<file path="src/rtl/open_fifo_mwnr_flopped.sv">
// Multi-write / multi-read in-order FIFO with flopped storage and an open view of every slot.
// Accepts up to NW contiguous pushes and serves up to NR contiguous pops per cycle.
module open_fifo_mwnr_flopped #(
    parameter int DWIDTH   = 32,
    parameter int DEPTH    = 16,
    parameter int NW       = 2,
    parameter int NR       = 2,
    parameter int AFULL_TH = 2
) (
    input  logic                         clk,
    input  logic                         rst,
    input  logic                         flush,
    input  logic [NW-1:0]                push,
    input  logic [NW*DWIDTH-1:0]         push_data,
    output logic                         push_accept,
    input  logic [NR-1:0]                pop,
    output logic [NR*DWIDTH-1:0]         pop_data,
    output logic [NR-1:0]                pop_valid,
    output logic [$clog2(DEPTH+1)-1:0]   count,
    output logic                         full,
    output logic                         empty,
    output logic                         almost_full,
    output logic [DEPTH*DWIDTH-1:0]      open_data,
    output logic [DEPTH-1:0]             open_valid,
    output logic [$clog2(DEPTH)-1:0]     rd_ptr,
    output logic                         err_ovf,
    output logic                         err_udf
);

    localparam int AW = $clog2(DEPTH);
    localparam int CW = $clog2(DEPTH+1);
    localparam logic [CW-1:0] DEPTH_C = CW'(DEPTH);
    localparam logic [CW-1:0] AFULL_C = CW'(AFULL_TH);

    logic [DWIDTH-1:0] mem [DEPTH];
    logic [AW-1:0]     wr_ptr;

    logic [CW-1:0] npush;
    logic [CW-1:0] npop;
    logic [CW-1:0] free_slots;
    logic [CW-1:0] add_n;
    logic [CW-1:0] sub_n;
    logic [CW-1:0] count_nxt;
    logic          push_therm;
    logic          pop_therm;
    logic          push_ok;
    logic          pop_ok;

    function automatic logic [CW-1:0] ones_w(input logic [NW-1:0] m);
        logic [CW-1:0] n;
        n = '0;
        for (int i = 0; i < NW; i++) n = n + CW'(m[i]);
        return n;
    endfunction

    function automatic logic [CW-1:0] ones_r(input logic [NR-1:0] m);
        logic [CW-1:0] n;
        n = '0;
        for (int i = 0; i < NR; i++) n = n + CW'(m[i]);
        return n;
    endfunction

    function automatic logic therm_w(input logic [NW-1:0] m);
        for (int i = 1; i < NW; i++)
            if (m[i] && !m[i-1]) return 1'b0;
        return 1'b1;
    endfunction

    function automatic logic therm_r(input logic [NR-1:0] m);
        for (int i = 1; i < NR; i++)
            if (m[i] && !m[i-1]) return 1'b0;
        return 1'b1;
    endfunction

    // Admission uses the pre-pop occupancy: same-cycle pops never make room.
    always_comb begin
        npush      = ones_w(push);
        npop       = ones_r(pop);
        push_therm = therm_w(push);
        pop_therm  = therm_r(pop);
        free_slots = DEPTH_C - count;
        push_ok    = push_therm && (npush <= free_slots);
        pop_ok     = pop_therm && (npop <= count);
        add_n      = push_ok ? npush : '0;
        sub_n      = pop_ok ? npop : '0;
        count_nxt  = count + add_n - sub_n;
    end

    assign push_accept = push_ok;

    always_ff @(posedge clk) begin
        if (rst) begin
            wr_ptr  <= '0;
            rd_ptr  <= '0;
            count   <= '0;
            err_ovf <= 1'b0;
            err_udf <= 1'b0;
        end else if (flush) begin
            wr_ptr <= '0;
            rd_ptr <= '0;
            count  <= '0;
        end else begin
            if (push_ok) wr_ptr <= wr_ptr + AW'(npush);
            if (pop_ok)  rd_ptr <= rd_ptr + AW'(npop);
            count <= count_nxt;
            if ((|push) && !push_ok)      err_ovf <= 1'b1;
            if (!pop_ok || !push_therm)   err_udf <= 1'b1;
        end
    end

    // Storage is data-only: never reset, written only on an accepted push.
    always_ff @(posedge clk) begin
        if (!rst && !flush && push_ok) begin
            for (int i = 0; i < NW; i++)
                if (push[i]) mem[wr_ptr + AW'(i)] <= push_data[i*DWIDTH +: DWIDTH];
        end
    end

    for (genvar g = 0; g < NR; g++) begin : g_pop
        assign pop_data[g*DWIDTH +: DWIDTH] = mem[rd_ptr + AW'(g)];
        assign pop_valid[g]                 = count > CW'(g);
    end

    for (genvar j = 0; j < DEPTH; j++) begin : g_open
        logic [AW-1:0] off;
        assign off                           = AW'(j) - rd_ptr;
        assign open_valid[j]                 = CW'(off) < count;
        assign open_data[j*DWIDTH +: DWIDTH] = mem[j];
    end

    assign full        = (count == DEPTH_C);
    assign empty       = (count == '0);
    assign almost_full = (free_slots < AFULL_C);

endmodule

</file>
<file path="config.mk">
export PLATFORM = ihp-sg13g2
export DESIGN_NAME = open_fifo_mwnr_flopped
export DESIGN_NICKNAME = d
export VERILOG_FILES = /design/src/rtl/open_fifo_mwnr_flopped.sv
export SDC_FILE = /design/constraint.sdc
export NUM_CORES = 1
export LEC_CHECK = 0
export ABC_AREA = 1
export BUFFER_PORTS_ARGS = -buffer_cell sg13g2_buf_2
export CELL_PAD_IN_SITES_DETAIL_PLACEMENT = 0
export CELL_PAD_IN_SITES_GLOBAL_PLACEMENT = 1
export CORE_AREA = 18 18 530 533
export CTS_CLUSTER_DIAMETER = 120
export DETAILED_ROUTE_END_ITERATION = 16
export DIE_AREA = 0 0 548 551
export PLACE_DENSITY_LB_ADDON = 0.1
export SLEW_MARGIN = 20
export SYNTH_ARGS = -nofsm -noshare
export SYNTH_HDL_FRONTEND = slang
export SYNTH_SLANG_ARGS = --single-unit
</file>
<file path="constraint.sdc">
create_clock -name clk -period 2.15 [get_ports clk]
set_input_delay 0.1075 -clock clk [delete_from_list [all_inputs] [get_ports clk]]
set_output_delay 0.1075 -clock clk [all_outputs]
set_load 0.02 [all_outputs]
</file>
==> impl_results.md, run 1 <==
- Status: finished, violations left
- Failing checks: max-fanout violations
- Post-synth top area share: 0.399
- Worst-case clock buffer depth: 3
- Synthesized area: 65100 µm²
- WL/cell: 41.9 µm
- CP required: 2390 ps
- RePlAce Congestion: 0.558
- Final hold vios: 0
- Max VDD drop: 8.26 mV
- Clock Latency Late Sink: 380 ps
- Residual DRC count: 0
- Place WS: -258 ps
- Fillcell total: 18.3k
- Syn-to-layout area delta: 28.4%
- Measured slew at the worst slew-check pin: 396 ps
- CTS clock-pin slew for the worst setup and hold paths: 30 ps
- Final core utilization: 0.318
- Top_reg_cell synth: dfrbpq_1
- Routed wire length: 283 mm
- PwrDens: 367 nW/µm²
- Fraction of layout cells with a size suffix above 1: 0.176
- Global-route usage over all layers: 0.117
- CP arrival: 2180 ps
- Largest net degree at the start of global routing: 17
- Fin area: 83600 µm²
- Synthesis Warnings: 1
- Register bit total from synthesis: 531
- Reg area: 26000 µm²
- Die area: 302000 µm²
- Syn Inst Count: 5009
- Tapcells: 0
- Root buffer cell: buf_16
- H-Tree Level Count: 4
- Global-route wire length before repair: 381 mm
- Hold WC Path Type: input pin to flop
- Most frequent cells in the layout: buf_2 (838), nand2_1 (765), a21oi_1 (748)
- Top cells by area, synth: dfrbpq_1 (40%), a21oi_1 (10%), o21ai_1 (10%)
- CP endpoint kind: flop
- GRT overflow: 0
- Via count: 40.4k
- Commonest non-fill, non-tap cell in the layout: buf_2
- Area of the multi-input gates: 30900 µm²
- Core ar.: 263000 µm²
- Final worst slack: 213 ps
- Vias in the first global route: 39.5k
- CP Launch Type: flop
- CP Max Fanout: 8
- MaxCap Viol Count: 0
- Clock sink count: 531
- Antenna violations before repair: 4
- Distinct cells, synth: 31
- Final setup violation count: 0
- TritonCTS clock tree: built
- Leak Pwr: 11500 nW
- Placed cells: 6570
- Rel. slew slack: 0.842
- Die X: 548 µm
- Die Ht: 551 µm
- Antenna Nets Post-Route: 0
- Share of the clock period used by the worst path: 0.901
- Max-fanout violation count: 2
- Detailed Place HPWL: 235 mm
- WS Path Type: flop to flop
- Port bufs: 679
- WHS: 121 ps
- CTS Buf Count: 85
- Final net count: 6801
- Fmax: 0.516 GHz
- Largest area contributor in the synthesized netlist: dfrbpq_1
- IO Count: 680
- Post-route insts no fill: 6753
- Vias per inst: 5.98
- Final Max Tran Viols: 0
- Initial core utilization: 0.248
- First DRT Iteration DRCs: 2433
- Post-layout min period: 1940 ps
- Cell Rows: 136
- Pre-Repair DR Iteration Count: 5
- Worst Clk Skew: 13.7 ps
- RSZ-0062 raised after global routing: true
- Part of the Yosys area used for sequential elements: 0.399
- Placed cell area: 77300 µm²
- Syn_area_per_cell: 13.0 µm²
final cells by class:
cell class                 count  area share
antenna                        7    0.000456
inverter                     342      0.0225
multi-input combinational   3594       0.370
sequential                   531       0.311
tie                          531      0.0461
clock inverter                 5    0.000391
timing repair buffer        1645       0.196
clock buffer                  98      0.0532
cells in the mapped netlist, types with 2 or more instances:
cell      number
inv_4          2
buf_8         96
nor4_1         5
nand2_1      773
nor2_1       548
a21oi_1      748
xnor2_1       10
buf_16         3
and2_1        10
nand4_1        7
a22oi_1      268
nand2_2       33
buf_4         82
nor2b_1        3
buf_2         81
buf_1        279
a21o_1         5
dfrbpq_1     531
nor3_1         9
nor2b_2        3
nand2b_1       2
nand3_1      425
nor2_2         6
inv_1        340
o21ai_1      734
layer usage:
metal   track usage  up-vias  wire length, µm
Metal5            0        -              107
Metal4      0.00172        6             7300
Metal1            -    20300                -
Metal2        0.255    19100           133000
Metal3        0.215      940           143000
power breakdown:
group	switching [mW]	internal, mW
Combinational	3.45	1.98
Clock	3.63	6.63
Sequential	0.996	14.0
Total	8.07	22.6
through the flow:
stage,power [mW],setup TNS [ps]
2_1_floorplan,17.5,0
5_1_grt,31.9,-0.0133
3_3_place_gp,20.5,-268
4_1_cts,30.8,0
6_report,30.7,0
3_5_place_dp,20.5,-3380
sequential cells by signal, summed over array words and instances (netlist names), named ones only:
register / flops
mem: 512
err_ovf: 1
wr_ptr: 4
count: 5
err_udf: 1
rd_ptr: 4
worst max-delay path, cell delays in order, from the launching register on:
cell and delay (ps):
dfrbpq_1 270, buf_1 190, nor4_1 320, nand2_2 200
buf_8 160, buf_4 120, o21ai_1 80, dlygate4sd3_1 380
nand2_1 60, o21ai_1 40
path summary, 6_finish.rpt:
| path | start | end | slack [ps] | cells after the start |
|---|---|---|---|---|
| worst max-delay path | wr_ptr[0]$_SDFFE_PP0P_ | mem[1][12]$_DFFE_PP_ | 210 | 9 |
| worst min-delay path | push_data[32] | mem[9][0]$_DFFE_PP_ | 120 | 5 |
| worst max register to register | wr_ptr[0]$_SDFFE_PP0P_ | mem[1][12]$_DFFE_PP_ | 210 | 9 |
| worst min register to register | mem[4][22]$_DFFE_PP_ | mem[4][22]$_DFFE_PP_ | 340 | 2 |
logic make-up after synthesis:
family	after synthesis	synth area share
compound gates	1756	0.252
xor+xnor	11	0.00245
buf+inv	883	0.126
flops	531	0.399
other cells	1	0.000111
simple gates	1827	0.219
repair_timing:
| item | in CTS | in global routing |
|---|---|---|
| hold buffers | 53 | 1 |
| endpoints found under the setup margin | 88 | 374 |
| gates resized for setup | 55 | 101 |
| pin swaps | 9 | 22 |
| setup buffers | 1 | 18 |
| endpoints found under the hold margin | 110 | 2 |
No activity file was read; power rests on OpenSTA's default activity.
==> run 2, diff against run 1 <==
==> constraint.sdc (replaced) <==
create_clock -name clk -period 2.15 [get_ports clk]
set_input_delay 0.3225 -clock clk [delete_from_list [all_inputs] [get_ports clk]]
set_output_delay 0.3225 -clock clk [all_outputs]
set_load 0.02 [all_outputs]
==> run 2 against run 1 <==
The run still ends with max-fanout violations unresolved. Global-route usage grew 0.071 points. Combinational power grew 4.4%. Final cell count grew 0.36%. Flip-flop and latch count is the same. Register-to-register slack gained 40 ps. Setup slack lost 150 ps. Count of clock-buffer cells in the layout shrank 1. Sequential share of layout area shrank 0.84 points. Via count shrank 0.33%. Largest cell class unchanged.
==> impl_results.md, run 2 (same netlist as run 1, synthesis figures left out) <==
- Total power: 30.9 mW
- Fraction of layout cells with a size suffix above 1: 0.201
- Final hold vios: 0
- Top Registers: mem x512, count x5
- Share of the clock period used by the worst path: 0.970
- Vias in the first global route: 39.5k
- Hold Path Origin: push_data[16]
- Syn-to-layout area delta: 32.0%
- Detailed Place HPWL: 233 mm
- Placed cell area: 78300 µm²
- Initial core utilization: 0.248
- Final worst slack: 64.3 ps
- CP arrival: 1760 ps
- Max reg flops: 512
- CTS Buf Count: 85
- Final core utilization: 0.327
- Fmax: 0.479 GHz
- Global-route wire length before repair: 382 mm
- R2R depth: 15
- Reg with most FFs: mem
- Hold WC Path Type: input pin to flop
- Final setup violation count: 0
- Die area: 302000 µm²
- Final net count: 6832
- Cell Rows: 136
- Residual DRC count: 0
- Leak Pwr: 11500 nW
- R2R Path Start: count[3]$_SDFF_PP0_
- WS Path Type: flop to primary output
- Max VDD drop: 14.9 mV
- Pre-Repair DR Iteration Count: 4
- R2r endpoint: mem[15][3]$_DFFE_PP_
- Die Ht: 551 µm
- WL/cell: 41.9 µm
- Die X: 548 µm
- Post-route insts no fill: 6777
- Core ar.: 263000 µm²
- WHS: 184 ps
- # diodes: 0
- CP Launch Type: flop
- Worst Clk Skew: 12.5 ps
- CP required: 1830 ps
- PwrDens: 359 nW/µm²
- Clock sink count: 531
- Routed wire length: 284 mm
- Hold worst-path end: mem[3][16]$_DFFE_PP_
- Net switching power: 8.15 mW
- First DRT Iteration DRCs: 2362
- TritonCTS clock tree: built
- Clock Latency Late Sink: 370 ps
- MaxCap Viol Count: 0
- GRT overflow: 0
- RSZ-0062 raised after global routing: true
- Max-fanout violation count: 1
- Vias per inst: 5.94
- Via count: 40.2k
- CTS clock-pin slew for the worst setup and hold paths: 30 ps
- Fin area: 85900 µm²
- Placed cells: 6626
- IO Count: 680
- RePlAce Congestion: 0.559
- Post-layout min period: 2090 ps
- Place WS: 115 ps
- Combinational fraction of design power: 0.183
- Reg power frac: 0.485
- Commonest non-fill, non-tap cell in the layout: buf_2
- Measured slew at the worst slew-check pin: 420 ps
- Antenna violations before repair: 3
- Sw Ratio: 0.264
- CP Max Fanout: 4
- CP endpoint kind: primary output
- H-Tree Level Count: 4
- Clock Power Share: 0.332
- Worst-case clock buffer depth: 3
- Status: finished, violations left
- Final Max Tran Viols: 0
- Most frequent cells in the layout: buf_2 (846), nand2_1 (750), a21oi_1 (737)
- Antenna Nets Post-Route: 0
- Largest net degree at the start of global routing: 17
- Hold Crit Depth: 3
- Internal Power: 22.7 mW
- Failing checks: max-fanout violations
- Root buffer cell: buf_16
- Setup tns final: 0 ps
- Fillcell total: 18.1k
- Global-route usage over all layers: 0.118
- Rel. slew slack: 0.832
- Tapcells: 0
- Port bufs: 679
- Reg2Reg Setup Slack: 250 ps
==> run 2: cell types whose count changed in the layout (fill, tap and decap cells not counted), moves of 4 or more <==
| cell | previous run | this run |
|---|---|---|
| buf_8 | 97 | 166 |
| antennanp | 7 | 0 |
| a21oi_2 | 0 | 11 |
| buf_16 | 107 | 135 |
| buf_2 | 838 | 846 |
| nand2_2 | 41 | 56 |
| buf_4 | 74 | 109 |
| nand2_1 | 765 | 750 |
| buf_1 | 573 | 516 |
| inv_4 | 2 | 6 |
| a21oi_1 | 748 | 737 |
| dlygate4sd3_1 | 54 | 1 |
==> run 2: what timing repair did <==
item,in CTS,in global routing
gates resized for setup,156,250
setup buffers,23,28
pin swaps,27,76
setup endpoints to repair,68,81
hold buffers,1,0
endpoints found under the hold margin,1,0
==> run 2: power by group through the flow <==
stage / Combinational [mW] / Clock [mW] / Sequential, mW
4_1_cts: 5.48 / 10.3 / 15.0
3_5_place_dp: 5.37 / 0 / 15.1
2_1_floorplan: 2.54 / 0 / 15.0
5_1_grt: 6.19 / 10.8 / 15.1
3_3_place_gp: 5.37 / 0 / 15.1
6_report: 5.66 / 10.2 / 15.0
==> run 2: cell type report <==
cell class	count	area, µm²	area share
Clock buffer	97	4400	0.0512
Clock inverter	6	45.4	0.000528
Inverter	342	1910	0.0222
Multi-Input combinational cell	3594	31100	0.361
Sequential cell	531	26000	0.303
Tie cell	531	3850	0.0448
Timing Repair Buffer	1676	18700	0.217
==> run 2: routing by layer <==
metal / wire length (µm) / track usage / vias up
Metal4: 7290 / 0.00248 / 10
Metal1: - / - / 20400
Metal2: 134000 / 0.257 / 18900
Metal5: 112 / 0.0000554 / -
Metal3: 143000 / 0.216 / 931
==> run 2: how the worst max path moves through the flow <==
| stage | startpoint | end | cells past startpoint |
|---|---|---|---|
| 4_1_cts | flop | pop_data[19] | 9 |
| 2_1_floorplan | rd_ptr[1]$_SDFFE_PP0P_ | pop_data[56] | 12 |
| 3_5_place_dp | count[1]$_SDFF_PP0_ | mem[7][10]$_DFFE_PP_ | 14 |
| 5_1_grt | flop | pop_data[8] | 9 |
| 3_3_place_gp | count[3]$_SDFF_PP0_ | mem[3][11]$_DFFE_PP_ | 15 |
| 6_report | rd_ptr[0]$_SDFFE_PP0P_ | pop_data[40] | 11 |
==> run 2: worst max-delay path: stages, from the launching register on <==
cell and delay, ps:
dfrbpq_2 190, buf_8 80, buf_8 70, nor2_2 100, buf_8 120, buf_16 80, buf_16 60, a22oi_1 60
nand3_1 70, nand3_1 310, nand2_1 110, buf_2 130
==> run 3, diff against run 2 <==
Settings changed: CORE_AREA 18 18 530 533 to 20 20 532 535, DIE_AREA 0 0 548 551 to 0 0 552 555.
==> run 3 against run 2 <==
The flow still finishes with violations (max-fanout violations). Non-clock buffer count down 50. Clock skew up 3.3 ps. Design area down 0.19%. Flip-flop and latch count unchanged. Utilization up 0.18 points. Wire length up 0.38%. Maximum frequency up 0.76%. Via count up 0.48%. Critical path type unchanged.
==> impl_results.md, run 3 (same netlist as run 1, synthesis figures left out) <==
- Reg2Reg Setup Slack: 230 ps
- Failing checks: max-fanout violations
- Vias per inst: 6.01
- Detailed Place HPWL: 235 mm
- Total power: 30.9 mW
- CP endpoint kind: primary output
- CP required: 1830 ps
- Status: finished, violations left
- GRT overflow: 0
- Commonest non-fill, non-tap cell in the layout: buf_2
- Via count: 40.4k
- WHS: 200 ps
- CTS clock-pin slew for the worst setup and hold paths: 30 ps
- PwrDens: 360 nW/µm²
- Worst-case clock buffer depth: 3
- Post-layout min period: 2070 ps
- Reg with most FFs: mem
- Routed wire length: 285 mm
- Combinational fraction of design power: 0.188
- Tapcells: 0
- Internal Power: 22.8 mW
- Clock Latency Late Sink: 370 ps
- RePlAce Congestion: 0.551
- CP arrival: 1750 ps
- Final Max Tran Viols: 0
- Max VDD drop: 34.2 mV
- Fillcell total: 18.0k
- Critical path launch point: rd_ptr[0]$_SDFFE_PP0P_
- Cell Rows: 135
- Die Ht: 555 µm
- Core ar.: 261000 µm²
- Max-fanout violation count: 1
- Port bufs: 679
- Antenna Nets Post-Route: 0
- Initial core utilization: 0.249
- Die area: 306000 µm²
- Sw Ratio: 0.263
- Top Registers: mem x512, count x5
- Clock Power Share: 0.330
- Final hold vios: 0
- Worst Clk Skew: 15.8 ps
- H-Tree Level Count: 4
- IO Count: 680
- Global-route usage over all layers: 0.116
- Net switching power: 8.13 mW
- Most frequent cells in the layout: buf_2 (851), nand2_1 (739), o21ai_1 (734)
- CP endpoint: pop_data[36]
- Hold WC Path Type: input pin to flop
- Root buffer cell: buf_16
- TritonCTS clock tree: built
- WL/cell: 42.4 µm
- First DRT Iteration DRCs: 2260
- R2R Path Start: count[3]$_SDFF_PP0_
- R2r endpoint: mem[9][5]$_DFFE_PP_
- Reg power frac: 0.481
- Die X: 552 µm
- Largest net degree at the start of global routing: 17
- Clock sink count: 531
- MaxCap Viol Count: 0
- Fraction of layout cells with a size suffix above 1: 0.206
- Setup tns final: 0 ps
- Rel. slew slack: 0.848
- Vias in the first global route: 39.9k
- Syn-to-layout area delta: 31.7%
- RSZ-0062 raised after global routing: true
- Max reg flops: 512
- Fmax: 0.483 GHz
- CP Launch Type: flop
- Share of the clock period used by the worst path: 0.963
- WS Path Type: flop to primary output
- CTS Buf Count: 84
- R2R depth: 14
- Residual DRC count: 0
- Pre-Repair DR Iteration Count: 5
- Final setup violation count: 0
- Leak Pwr: 11400 nW
- Global-route wire length before repair: 383 mm
- Antenna violations before repair: 2
- Measured slew at the worst slew-check pin: 381 ps
- CP Max Fanout: 8
- Final net count: 6781
## run 3: cell types whose count changed in the layout (fill, tap and decap cells not counted), moves of 5 or more
| cell | previous run | this run |
|---|---|---|
| a21oi_1 | 737 | 724 |
| a21oi_2 | 11 | 24 |
| buf_1 | 516 | 469 |
| buf_16 | 135 | 147 |
| buf_2 | 846 | 851 |
| buf_4 | 109 | 114 |
| buf_8 | 166 | 141 |
| inv_1 | 335 | 330 |
| nand2_1 | 750 | 739 |
| nand2_2 | 56 | 67 |
## run 3: cell type report
class	count	area, µm²	share of cell area
Antenna cell	1	5.44	0.0000635
Tie cell	531	3850	0.0449
Sequential cell	531	26000	0.303
Multi-Input combinational cell	3594	31200	0.363
Inverter	342	1920	0.0224
Clock buffer	97	4400	0.0513
Clock inverter	2	16.3	0.000190
Timing Repair Buffer	1626	18400	0.214
## run 3: worst min-delay path by stage
stage                              start                     to  slack (ps)  depth (start not counted)
CTS                        push_data[22]   mem[5][22]$_DFFE_PP_          60                          3
global route               push_data[22]   mem[5][22]$_DFFE_PP_          50                          3
finish                     push_data[30]  mem[10][30]$_DFFE_PP_         200                          3
detailed placement  err_ovf$_SDFFE_PP0P_   err_ovf$_SDFFE_PP0P_         290                          2
global placement    err_ovf$_SDFFE_PP0P_   err_ovf$_SDFFE_PP0P_         280                          2
floorplan           err_ovf$_SDFFE_PP0P_   err_ovf$_SDFFE_PP0P_         330                          2
## run 3: timing repair
item / CTS / global route
hold buffers: 1 / 0
endpoints found under the setup margin: 70 / 218
endpoints found under the hold margin: 1 / 0
setup buffers: 19 / 46
pin swaps: 23 / 94
resized for setup: 191 / 321
gates cloned: 0 / 0
## run 3: stage by stage
stage | instances | instance area [µm²] | util | worst slack [ps]
2_1_floorplan | 5539 | 69000 | - | 585
3_3_place_gp | 6566 | 77300 | 0.296 | -7.01
3_5_place_dp | 6566 | 77300 | 0.296 | -5.62
4_1_cts | 6684 | 82900 | 0.317 | -65.9
5_1_grt | 6723 | 85800 | 0.329 | -198
6_report | 6724 | 85800 | 0.329 | 80.0
## run 3: critical path, stage by stage, from the launching register on
cell      delay, ps
dfrbpq_2        200
nand2_2          80
nor2_2          100
xnor2_1         120
buf_2           150
buf_8           100
buf_16           80
nand3_1         310
nand2_1         100
buf_2           130
## run 3: routing by layer
metal,track usage,routed length [µm],vias to the layer above
Metal5,0,37,-
Metal4,0.00328,7920,10
Metal3,0.217,145000,964
Metal2,0.247,132000,19200
Metal1,-,-,20300
## run 3: power by group through the flow
| stage | registers (mW) | clock network [mW] | logic (mW) |
|---|---|---|---|
| 2_1_floorplan | 15.0 | 0 | 2.54 |
| 3_3_place_gp | 15.0 | 0 | 5.42 |
| 3_5_place_dp | 15.0 | 0 | 5.43 |
| 4_1_cts | 14.9 | 10.3 | 5.56 |
| 5_1_grt | 15.0 | 10.7 | 6.36 |
| 6_report | 14.9 | 10.2 | 5.83 |
